`config.mk`:
```
export PLATFORM = ihp-sg13g2
export DESIGN_NAME = adsr_envelope
export DESIGN_NICKNAME = d
export VERILOG_FILES = /design/src/rtl/adsr_envelope.sv
export SDC_FILE = /design/constraint.sdc
export NUM_CORES = 1
export LEC_CHECK = 0
export ABC_AREA = 1
export BUFFER_PORTS_ARGS = -buffer_cell sg13g2_buf_2
export CAP_MARGIN = 20
export CORE_MARGIN = 20
export CORE_UTILIZATION = 58
export CTS_CLUSTER_DIAMETER = 80
export CTS_CLUSTER_SIZE = 5
export DETAILED_ROUTE_END_ITERATION = 10
export GPL_TIMING_DRIVEN = 0
export PLACE_DENSITY = 0.84
export SYNTH_ARGS = -nofsm -noshare
export SYNTH_HDL_FRONTEND = slang
export SYNTH_SLANG_ARGS = --single-unit
```
`constraint.sdc`:
```
create_clock -name clk -period 2.3 [get_ports clk]
set_clock_uncertainty 0.15 [all_clocks]
set_input_delay 0.115 -clock clk [delete_from_list [all_inputs] [get_ports clk]]
set_output_delay 0.115 -clock clk [all_outputs]
set_load 0.02 [all_outputs]
```
`src/rtl/adsr_envelope.sv`:
```
// ADSR envelope generator and VCA: per-sample-tick attack/decay/sustain/release on an envelope
// accumulator, sample scaled by the envelope's top 8 bits. Define ADSR_EXP_EN for exponential decay/release.
//
// state     | meaning
// ----------+------------------------------------------------------------
// S_IDLE    | envelope parked at 0, waiting for a rising gate
// S_ATTACK  | env ramps up linearly toward full scale
// S_DECAY   | env ramps down toward the sustain target
// S_SUSTAIN | env tracks the sustain target while the gate is held
// S_RELEASE | gate dropped; env ramps down toward 0
module adsr_envelope #(
  parameter int BITDEPTH   = 14,
  parameter int ENVBITS    = 16,
  parameter int RATEBITS   = 8,
  parameter int RATE_SHIFT = 4
) (
  input  logic                clk,
  input  logic                rst,
  input  logic                sample_en,
  input  logic [BITDEPTH-1:0] in,
  input  logic                gate,
  input  logic [RATEBITS-1:0] attack,
  input  logic [RATEBITS-1:0] decay,
  input  logic [RATEBITS-1:0] sustain,
  input  logic [RATEBITS-1:0] release_rate,
  output logic [BITDEPTH-1:0] out,
  output logic                out_valid,
  output logic [2:0]          state,
  output logic                active
);

  localparam int EW = ENVBITS + 1;

  typedef enum logic [2:0] {
    S_IDLE    = 3'd0,
    S_ATTACK  = 3'd1,
    S_DECAY   = 3'd2,
    S_SUSTAIN = 3'd3,
    S_RELEASE = 3'd4
  } state_t;

  state_t                    st;
  state_t                    st_nx;
  logic [ENVBITS-1:0]        env;
  logic [ENVBITS-1:0]        env_nx;
  logic [ENVBITS-1:0]        target;
  logic                      gate_q;
  logic                      tick_q;
  logic [BITDEPTH-1:0]       in_q;
  logic [EW-1:0]             att_step;
  logic [EW-1:0]             dec_step;
  logic [EW-1:0]             rel_step;
  logic [EW-1:0]             att_sum;
  logic [EW-1:0]             dec_diff;
  logic [EW-1:0]             rel_diff;
  logic                      rise;
  logic                      fall;
  logic signed [BITDEPTH+8:0] in_x;
  logic signed [BITDEPTH+8:0] gain_x;
  logic signed [BITDEPTH+8:0] prod;

  function automatic logic [EW-1:0] lin_step(input logic [RATEBITS-1:0] rate);
    return (EW'(rate) + EW'(1)) << RATE_SHIFT;
  endfunction

  assign target   = {sustain, {(ENVBITS-RATEBITS){1'b0}}};
  assign att_step = lin_step(attack);

`ifdef ADSR_EXP_EN
  // Step proportional to the remaining distance; the +1 guarantees the target is always reached.
  logic [ENVBITS-1:0] dec_gap;
  assign dec_gap  = env - target;
  assign dec_step = {1'b0, dec_gap >> decay[3:0]} + EW'(1);
  assign rel_step = {1'b0, env >> release_rate[3:0]} + EW'(1);
`else
  assign dec_step = lin_step(decay);
  assign rel_step = lin_step(release_rate);
`endif

  // One extra bit on each side of the arithmetic exposes carry (attack) and borrow (decay/release).
  assign att_sum  = {1'b0, env} + att_step;
  assign dec_diff = {1'b0, env} - dec_step;
  assign rel_diff = {1'b0, env} - rel_step;

  assign rise = gate & ~gate_q;
  assign fall = ~gate & gate_q;

  always_comb begin
    env_nx = env;
    st_nx  = st;
    if (rise) begin
      st_nx = S_ATTACK;
    end else if (fall && (st == S_ATTACK || st == S_DECAY || st == S_SUSTAIN)) begin
      st_nx = S_RELEASE;
    end else begin
      case (st)
        S_IDLE: env_nx = '0;
        S_ATTACK: begin
          if (att_sum[ENVBITS] || (&att_sum[ENVBITS-1:0])) begin
            env_nx = '1;
            st_nx  = S_DECAY;
          end else begin
            env_nx = att_sum[ENVBITS-1:0];
          end
        end
        S_DECAY: begin
          if (dec_diff[ENVBITS] || (dec_diff[ENVBITS-1:0] <= target)) begin
            env_nx = target;
            st_nx  = S_SUSTAIN;
          end else begin
            env_nx = dec_diff[ENVBITS-1:0];
          end
        end
        S_SUSTAIN: env_nx = target;
        S_RELEASE: begin
          if (rel_diff[ENVBITS] || (rel_diff[ENVBITS-1:0] == '0)) begin
            env_nx = '0;
            st_nx  = S_IDLE;
          end else begin
            env_nx = rel_diff[ENVBITS-1:0];
          end
        end
        default: begin
          env_nx = '0;
          st_nx  = S_IDLE;
        end
      endcase
    end
  end

  // Gain is unsigned 0..255; widening both operands keeps the full signed product.
  assign in_x   = {{9{in_q[BITDEPTH-1]}}, in_q};
  assign gain_x = {{(BITDEPTH+1){1'b0}}, env[ENVBITS-1 -: 8]};
  assign prod   = in_x * gain_x;

  always_ff @(posedge clk or negedge rst) begin
    if (!rst) begin
      env       <= '0;
      st        <= S_IDLE;
      gate_q    <= 1'b0;
      in_q      <= '0;
      tick_q    <= 1'b0;
      out       <= '0;
      out_valid <= 1'b0;
      active    <= 1'b0;
    end else begin
      tick_q    <= sample_en;
      out_valid <= tick_q;
      if (tick_q) begin
        out <= BITDEPTH'(prod >>> 8);
      end
      if (sample_en) begin
        gate_q <= gate;
        in_q   <= in;
        env    <= env_nx;
        st     <= st_nx;
        active <= (st_nx != S_IDLE);
      end
    end
  end

  assign state = st;

endmodule

```
After elaboration in Yosys (flattened, before gate mapping)

Index checks and enable logic that the tools add are counted.
Widths: inputs -> output; s select.

Bits in registers: 51
Bits in latches: 0
Bits in writable memories: 0
Bits in read-only memories: 0
Input bits: 50
Output and inout bits: 19
Word-level logic and storage cells: 48
Memories: 0

Add/sub/neg operators: 6
$mul: 1
Div/mod/pow operators: 0
$lt $le $gt $ge: 1
Equal/unequal tests: 4
Shift-type cells: 0
Muxes and demuxes: 10
Bitwise gates (word level): 6
Reduce and logical (&&, ||, !) cells: 12

Operators with widths:

| cell                | count |
|---|---|
| $pmux 16 s4         | 1 |
| $mux 16             | 3 |
| $sub 16x13->17      | 2 |
| $add 8x1->9 const B | 3 |
| $mul 14x9->22       | 1 |
| $add 16x13->17      | 1 |
| $le 16x16->1        | 1 |
| $logic_not 16->1    | 1 |
| $reduce_and 16->1   | 1 |
| $mux 3              | 5 |
| $pmux 3 s4          | 1 |
| $eq 3x2->1 const B  | 2 |
| $logic_or 1x1->1    | 5 |
| $not 1->1           | 4 |
| $eq 3x1->1 const B  | 1 |
| $eq 3x3->1 const B  | 1 |
| $logic_not 3->1     | 1 |
| $reduce_and 3->1    | 1 |
| $reduce_bool 3->1   | 1 |
| $and 1x1->1         | 2 |
| $reduce_or 2->1     | 1 |
| $logic_and 1x1->1   | 1 |

Logic depth before layout (Yosys ltp)

Gate-level depths: netlist of the first run.

Depth after elaboration: 9
Mapped depth: 36
Depth with buffers taken out: 35

Least setup slack after synthesis of the first run

OpenSTA, ideal clock, no wires.

Kind: register -> register
Start: register env[10]
End: register out[11]
Library setup time: 0.119 ns
Arrival: 2.204 ns
Required time: 2.031 ns
Path slack: -0.173 ns
Cell stages (with the launch flop): 26
Buffers on the path: 2
Period minus slack after synthesis: 2.473 ns
Cell sequence: dfrbpq_1 -> buf_16 -> buf_16 -> nand2_2 -> xnor2_1 -> xnor2_1 -> xor2_1 -> xnor2_1 -> xnor2_1 -> xnor2_1 -> xnor2_1 -> nand2b_1 -> nor2b_2 -> nand3_1 -> nand2_2 -> nand2_2 -> nand2_2 -> nand3_1 -> nand2_2 -> nand3_1 -> nand2_2 -> nand3_1 -> nand2_1 -> nand2b_2 -> nand3_1 -> nand2_2

Word-level cells in the longest chain between the ends: 1

RTL lines:

| item                   | line | source |
|---|---|---|
| from (decl)            | 44   | `logic [ENVBITS-1:0] env;` |
| from (signal assigned) | 155  | `env <= env_nx;` |
| $mul 14x9->22          | 134  | `assign prod = in_x * gain_x;` |
| to (signal assigned)   | 150  | `out <= BITDEPTH'(prod >>> 8);` |
| to (decl)              | 26   | `output logic [BITDEPTH-1:0] out,` |

No other way between the ends.
A chain may end at the register's enable or synchronous reset.

Worst setup path in the final report of the first run

Start: register env[15]
End: register out[10]

The elaborated chain is that of the path after synthesis.

==> impl_metrics.env, run 1 <==
export IMPL_netlist_area_leader_share_pct=16.11
export IMPL_routedWlPerCell_um=24.57
export IMPL_ys_warn_count=1
export IMPL_yosysUniqueCellTypes=32
export IMPL_maxCapViolCount=0
export IMPL_grt_max_degree=9
export IMPL_slew_violations=0
export IMPL_clkTransAtPathRegs_ps=40
export IMPL_post_place_ws_ps=-915.1
export IMPL_synthFlopType="dfrbpq_1"
export IMPL_area_growth_pct=30.60
export IMPL_clkLatencyLatePin_ps=190
export IMPL_final_period_utilization_pct=134.5
export IMPL_syn_inst=1320
export IMPL_start_util_pct=59.48
export IMPL_hold_viol_final=0
export IMPL_grt_pass1_vias=9086
export IMPL_cts_root_buf="buf_8"
export IMPL_synth_top_area_cell="dfrbpq_1"
export IMPL_fanout_violations=0
export IMPL_core_area_um2=24550
export IMPL_synth_most_common_cell="nand2_1"
export IMPL_seq_area_frac_synth_pct=16.11
export IMPL_synthTopCellsByCount="nand2_1, inv_1, xnor2_1"
export IMPL_worstMarginPinSlew_ps=315.6
export IMPL_synth_area_um2=14600
export IMPL_required_ps=2220
export IMPL_nWellTaps=0
export IMPL_dr_pass1_iters=4
export IMPL_cp_arrival_ps=3010
export IMPL_violations="setup timing"
export IMPL_hp_class="in2reg"
export IMPL_fmax_mhz=323.3
export IMPL_fin_crit_ps=3093
export IMPL_antenna_cells=0
export IMPL_numCtsBuffers=9
export IMPL_nNetsFinal=1773
export IMPL_htreeDepth=3
export IMPL_status="finished, violations left"
export IMPL_utilization_pct=77.67
export IMPL_critPathMaxFanout=4
export IMPL_drc_errors=0
export IMPL_drtIter0Drc=889
export IMPL_slew_headroom_pct=87.41
export IMPL_via_per_inst=6.153
export IMPL_ant_nets=0
export IMPL_worst_hold_slack_ps=30.59
export IMPL_worstSetupPathType="reg2reg"
export IMPL_overflow=0
export IMPL_cp_end_kind="flip-flop"
export IMPL_port_buffer_count=66
export IMPL_chipWidth_um=198.7
export IMPL_antenna_found_initial=0
export IMPL_worstSetupStartpointType="flip-flop"
export IMPL_drive_above_1_share_pct=20.83
export IMPL_grt_setup_unrepaired="yes"
export IMPL_vias=10630
export IMPL_die_area_um2=39470
export IMPL_setup_slack_ps=-793.3
export IMPL_dp_hpwl_um=24900
export IMPL_fillers=992
export IMPL_cts_buffer_depth=2
export IMPL_clkSinkCount=48
export IMPL_die_h_um=198.7
export IMPL_yosys_register_bits=48
export IMPL_wl_um=42460
export IMPL_avgSynthCellArea_um2=11.06
export IMPL_num_rows=41
export IMPL_num_io_pins=69
export IMPL_grtUsageTotal_pct=12.51
export IMPL_finalSetupViolations=29
export IMPL_synth_fp_nets=1370
export IMPL_cts_tree="done"
export IMPL_grt_pass1_wl_um=57920
export IMPL_synth_area_leaders="dfrbpq_1, xnor2_1, nand2_1"
export IMPL_gp_congestion=0.5399
-- path summary, 6_finish.rpt --
kind	cells past startpoint	slack, ps	start	endpoint
hold reg to reg	0	50	tick_q	out_valid
setup / recovery	27	-790	env[15]	out[10]
max in group asynchronous	4	1270	rst	in_q[0]
setup reg to reg	27	-790	env[15]	out[10]
hold / removal	3	30	sustain[6]	env[14]
min in group asynchronous	2	140	rst	out[4]
-- registers in the layout, summed over array words and instances (netlist names) --
signal	count
out	14
env	13
in_q	14
out_valid	1
tick_q	1
active	1
state	3
gate_q	1
-- worst max-delay path, cell delays in order, from the launching register on --
cell	delay, ps
dfrbpq_2	210
buf_8	90
buf_16	70
nand2_2	50
xnor2_1	140
xnor2_1	180
xor2_1	180
xnor2_1	190
xnor2_1	150
buf_1	100
buf_1	80
buf_1	80
buf_1	70
buf_1	70
nor2b_1	100
a21oi_2	70
nor2_2	110
nor2_2	70
nand2_2	40
nand3_1	140
nand2_2	60
nand3_1	110
nand2_2	60
nand3_1	110
nand2_2	60
buf_1	80
xor2_1	100
a21oi_1	70
-- per-stage QoR --
stage / area (um^2) / setup TNS [ps] / cells
6_report: 19070 / -14260 / 1728
5_1_grt: 19070 / -19140 / 1728
4_1_cts: 18200 / -5085 / 1662
3_5_place_dp: 15500 / -13380 / 1425
3_3_place_gp: 15220 / -7241 / 1386
2_1_floorplan: 14620 / -461.9 / 1320
-- area by class of cell --
type	instances	area, um^2	area share, %
Buffer	40	702.2	3.683
Clock buffer	16	263.1	1.380
Inverter	161	939.9	4.929
Multi-Input combinational cell	1065	10990	57.62
Sequential cell	48	2373	12.45
Timing Repair Buffer	398	3803	19.94
-- layout by cell type, fill, tap and decap left out, types with 8 or more instances in the layout --
cell type,netlist,routed
nor2b_1,16,11
a22oi_1,19,19
inv_1,155,142
and2_1,32,32
dfrbpq_2,0,12
nand3_1,81,81
a21o_1,23,23
xnor2_1,139,139
dlygate4sd3_1,0,21
mux2_1,11,11
nand2b_2,5,9
dfrbpq_1,48,36
o21ai_1,54,54
xor2_1,67,67
a21oi_2,0,16
a21oi_1,75,59
buf_4,5,11
nand2b_1,48,44
nand2_2,57,106
buf_8,18,47
nor2b_2,3,8
nor3_1,21,15
nand2_1,272,223
inv_2,6,15
buf_2,6,93
nor2_2,2,17
nor2_1,115,100
buf_1,12,275
nor4_2,0,8
-- layer usage --
layer   track usage, %  wire length, um  up-vias
Metal1               -                -     4990
Metal2           33.17            20210     4684
Metal3           17.19            15150      916
Metal4           1.770             6884       43
Metal5               0              218        -
-- cells by family after synthesis --
group | after synthesis | synth area share, %
multiplexers | 11 | 1.367
AO/OA/AOI/OAI | 174 | 11.73
flip-flops | 48 | 16.11
XOR/XNOR | 206 | 20.48
buffers and inverters | 207 | 12.01
AND/OR/NAND/NOR | 674 | 38.31
-- what timing repair did --
| item | 4_1_cts | 5_1_grt |
|---|---|---|
| hold buffers | 21 | 0 |
| setup buffers | 208 | 100 |
| endpoints found under the hold margin | 21 | 0 |
| endpoints found under the setup margin | 31 | 30 |
| pin swaps | 104 | 117 |
| resized for setup | 136 | 89 |
Power of run 1 is left out: the tool's default activity adds up to more than one toggle a clock period on the data nets, which glitch-free logic cannot reach.
==> inputs of run 2 (changes only) <==
--- a/config.mk
+++ b/config.mk
@@ -5,16 +5,16 @@
 export SDC_FILE = /design/constraint.sdc
 export NUM_CORES = 1
 export LEC_CHECK = 0
-export ABC_AREA = 1
 export BUFFER_PORTS_ARGS = -buffer_cell sg13g2_buf_2
 export CAP_MARGIN = 20
 export CORE_MARGIN = 20
-export CORE_UTILIZATION = 58
+export CORE_UTILIZATION = 59
 export CTS_CLUSTER_DIAMETER = 80
 export CTS_CLUSTER_SIZE = 5
 export DETAILED_ROUTE_END_ITERATION = 10
 export GPL_TIMING_DRIVEN = 0
 export PLACE_DENSITY = 0.84
+export SETUP_SLACK_MARGIN = 0.05
 export SYNTH_ARGS = -nofsm -noshare
 export SYNTH_HDL_FRONTEND = slang
 export SYNTH_SLANG_ARGS = --single-unit
==> run 2 against run 1 <==
  * The run still ends with setup timing unresolved
  * Final area rose by 22%
  * Global-route usage up 1.9 points
  * First-iteration DRC count up 69%
  * Non-clock buffer count grew 111
  * Count of clock-buffer cells in the layout is the same
  * Critical endpoint is now out[12]
  * Synthesized area is 23% higher
  * Via count increased by 25%
==> impl_metrics.env, run 2 <==
export IMPL_status="finished, violations left"
export IMPL_violations="setup timing"
export IMPL_grtUsageTotal_pct=14.45
export IMPL_tns_ps=-22350
export IMPL_ys_warn_count=1
export IMPL_yosysUniqueCellTypes=40
export IMPL_setup_slack_ps=-943.4
export IMPL_antenna_cells=0
export IMPL_maxCapViolCount=0
export IMPL_port_buffer_count=45
export IMPL_cp_end_kind="flip-flop"
export IMPL_final_common_cell="buf_1"
export IMPL_grt_max_degree=9
export IMPL_cts_tree="done"
export IMPL_final_cells=1941
export IMPL_worstMarginPinSlew_ps=343.8
export IMPL_num_io_pins=69
export IMPL_yosys_register_bits=48
export IMPL_cts_buffer_depth=2
export IMPL_start_util_pct=60.53
export IMPL_overflow=0
export IMPL_cp_arrival_ps=3170
export IMPL_dp_hpwl_um=35290
export IMPL_clkTransAtPathRegs_ps=40
export IMPL_critPathMaxFanout=7
export IMPL_final_period_utilization_pct=141.0
export IMPL_die_h_um=214.1
export IMPL_syn_inst=1545
export IMPL_cts_root_buf="buf_8"
export IMPL_drc_errors=0
export IMPL_wl_um=55240
export IMPL_utilization_pct=78.56
export IMPL_critPathSlowestCell="dfrbpq_1"
export IMPL_hold_viol_final=0
export IMPL_synth_area_leaders="dfrbpq_1, xnor2_1, nand2_1"
export IMPL_fin_crit_ps=3243
export IMPL_hp_class="in2reg"
export IMPL_antenna_found_initial=0
export IMPL_gp_congestion=0.5213
export IMPL_netlist_area_leader_share_pct=13.14
export IMPL_chipWidth_um=214.1
export IMPL_grt_pass1_vias=11700
export IMPL_numPlacedInstances=1674
export IMPL_fillers=1181
export IMPL_vias=13330
export IMPL_num_rows=45
export IMPL_fanout_violations=0
export IMPL_slew_headroom_pct=86.29
export IMPL_finalSetupViolations=31
export IMPL_synthTopCellsByCount="nand2_1, xnor2_1, o21ai_1"
export IMPL_synth_area_um2=17890
export IMPL_drive_above_1_share_pct=18.70
export IMPL_multi_input_area_um2=13430
export IMPL_ant_nets=0
export IMPL_cpPeakStageDelay_ps=190
export IMPL_dr_pass1_iters=5
export IMPL_required_ps=2220
export IMPL_worstSetupPathType="reg2reg"
export IMPL_clkSinkCount=48
export IMPL_die_area_um2=45860
export IMPL_grt_pass1_wl_um=77700
export IMPL_synth_most_common_cell="nand2_1"
export IMPL_reg_top3="in_q (14), out (14), env (13)"
export IMPL_area_growth_pct=29.77
export IMPL_routedWlPerCell_um=28.46
export IMPL_avgSynthCellArea_um2=11.58
export IMPL_place_area_um2=19030
export IMPL_numCtsBuffers=9
export IMPL_crit_path_cell_trace="buf_8 > buf_16 > buf_16 > buf_2 > nand2_1 > xnor2_1 > xnor2_1 > xnor2_1 > o21ai_1 > buf_1 > nand4_1 > nand4_1 > buf_4 > nor2_2 > o21ai_1 > nand3_1 > o21ai_1 > buf_2 > nand3b_1 > a221oi_1 > buf_2 > nor3_2 > or4_1 > nand3_1"
export IMPL_htreeDepth=3
export IMPL_core_area_um2=29560
export IMPL_synth_top_area_cell="dfrbpq_1"
export IMPL_slew_violations=0
export IMPL_metal3WireLength_um=21400
export IMPL_final_area_um2=23220
export IMPL_synthFlopType="dfrbpq_1"
export IMPL_via_per_inst=6.865
export IMPL_seq_area_frac_synth_pct=13.14
export IMPL_nWellTaps=0
export IMPL_nNetsFinal=1986
export IMPL_drtIter0Drc=1503
export IMPL_fmax_mhz=308.3
export IMPL_clkLatencyLatePin_ps=200
export IMPL_final_cell_mix="buf_1, nand2_1, xnor2_1"
export IMPL_worstSetupStartpointType="flip-flop"
export IMPL_wl_metal2_um=24970
export IMPL_synth_fp_nets=1595
export IMPL_final_seq_area_um2=2366
export IMPL_wl_metal4_um=8555
export IMPL_grt_setup_unrepaired="yes"
-- run 2: cell types whose count changed after synthesis, moves of 32 or more --
cell / delta
inv_1: -97
o21ai_1: +91
buf_1: +74
nand2_1: -55
nand2_2: -52
a22oi_1: +50
nand3_1: -49
a21oi_1: +37
a221oi_1: +32
-- run 2: kinds of logic after synthesis --
| group | count (synthesis) | synth area share (%) |
|---|---|---|
| compound gates | 397 | 22.66 |
| xor+xnor | 218 | 17.69 |
| buf+inv | 229 | 14.00 |
| flops | 48 | 13.14 |
| mux | 23 | 2.343 |
| simple gates | 630 | 30.16 |
-- run 2: worst max-delay path: cells and delay by family, from the launching register on --
family	cells	cell delay [ps]
buffers and inverters	8	820
and+or+nand+nor	9	980
xor gates and xnor gates	3	480
AOI/OAI and AO/OA	4	490
DFF	1	190
-- run 2: per-stage QoR --
step / hold WS (ps) / setup WS (ps)
floorplan: -2.770 / -294.3
global placement: 44.72 / -803.1
detailed placement: 50.73 / -1534
CTS: 15.97 / -763.8
global route: 21.93 / -1070
finish: 38.56 / -943.4
-- run 2: cell type report --
class / count / area share, %
Multi-Input combinational cell: 1268 / 57.86
Timing Repair Buffer: 390 / 18.76
Buffer: 159 / 10.48
Sequential cell: 48 / 10.19
Inverter: 60 / 1.578
Clock buffer: 16 / 1.133
-- run 2: path summary, 6_finish.rpt --
kind	from	to	slack (ps)	cells past startpoint
worst max-delay path	env[8]	out[12]	-940	24
worst min-delay path	sustain[7]	env[15]	40	3
worst max register to register	env[8]	out[12]	-940	24
worst min register to register	tick_q	out_valid	70	0
max in group asynchronous	rst	env[6]	1220	4
min in group asynchronous	rst	out[10]	210	2
-- run 2: what timing repair did --
item,4_1_cts,5_1_grt
setup buffers,218,69
hold buffers,16,0
endpoints found under the hold margin,16,0
gates resized for setup,208,93
setup endpoints to repair,31,31
pin swaps,161,111
-- run 2: metal layers --
layer,global-route usage (%),up-vias,share of wire [%]
Metal4,2.017,41,15
Metal3,21.03,1202,39
Metal2,36.57,6015,45
Metal5,0.1457,-,0.56
Metal1,-,6067,-
Power of run 2 is left out for the same reason.
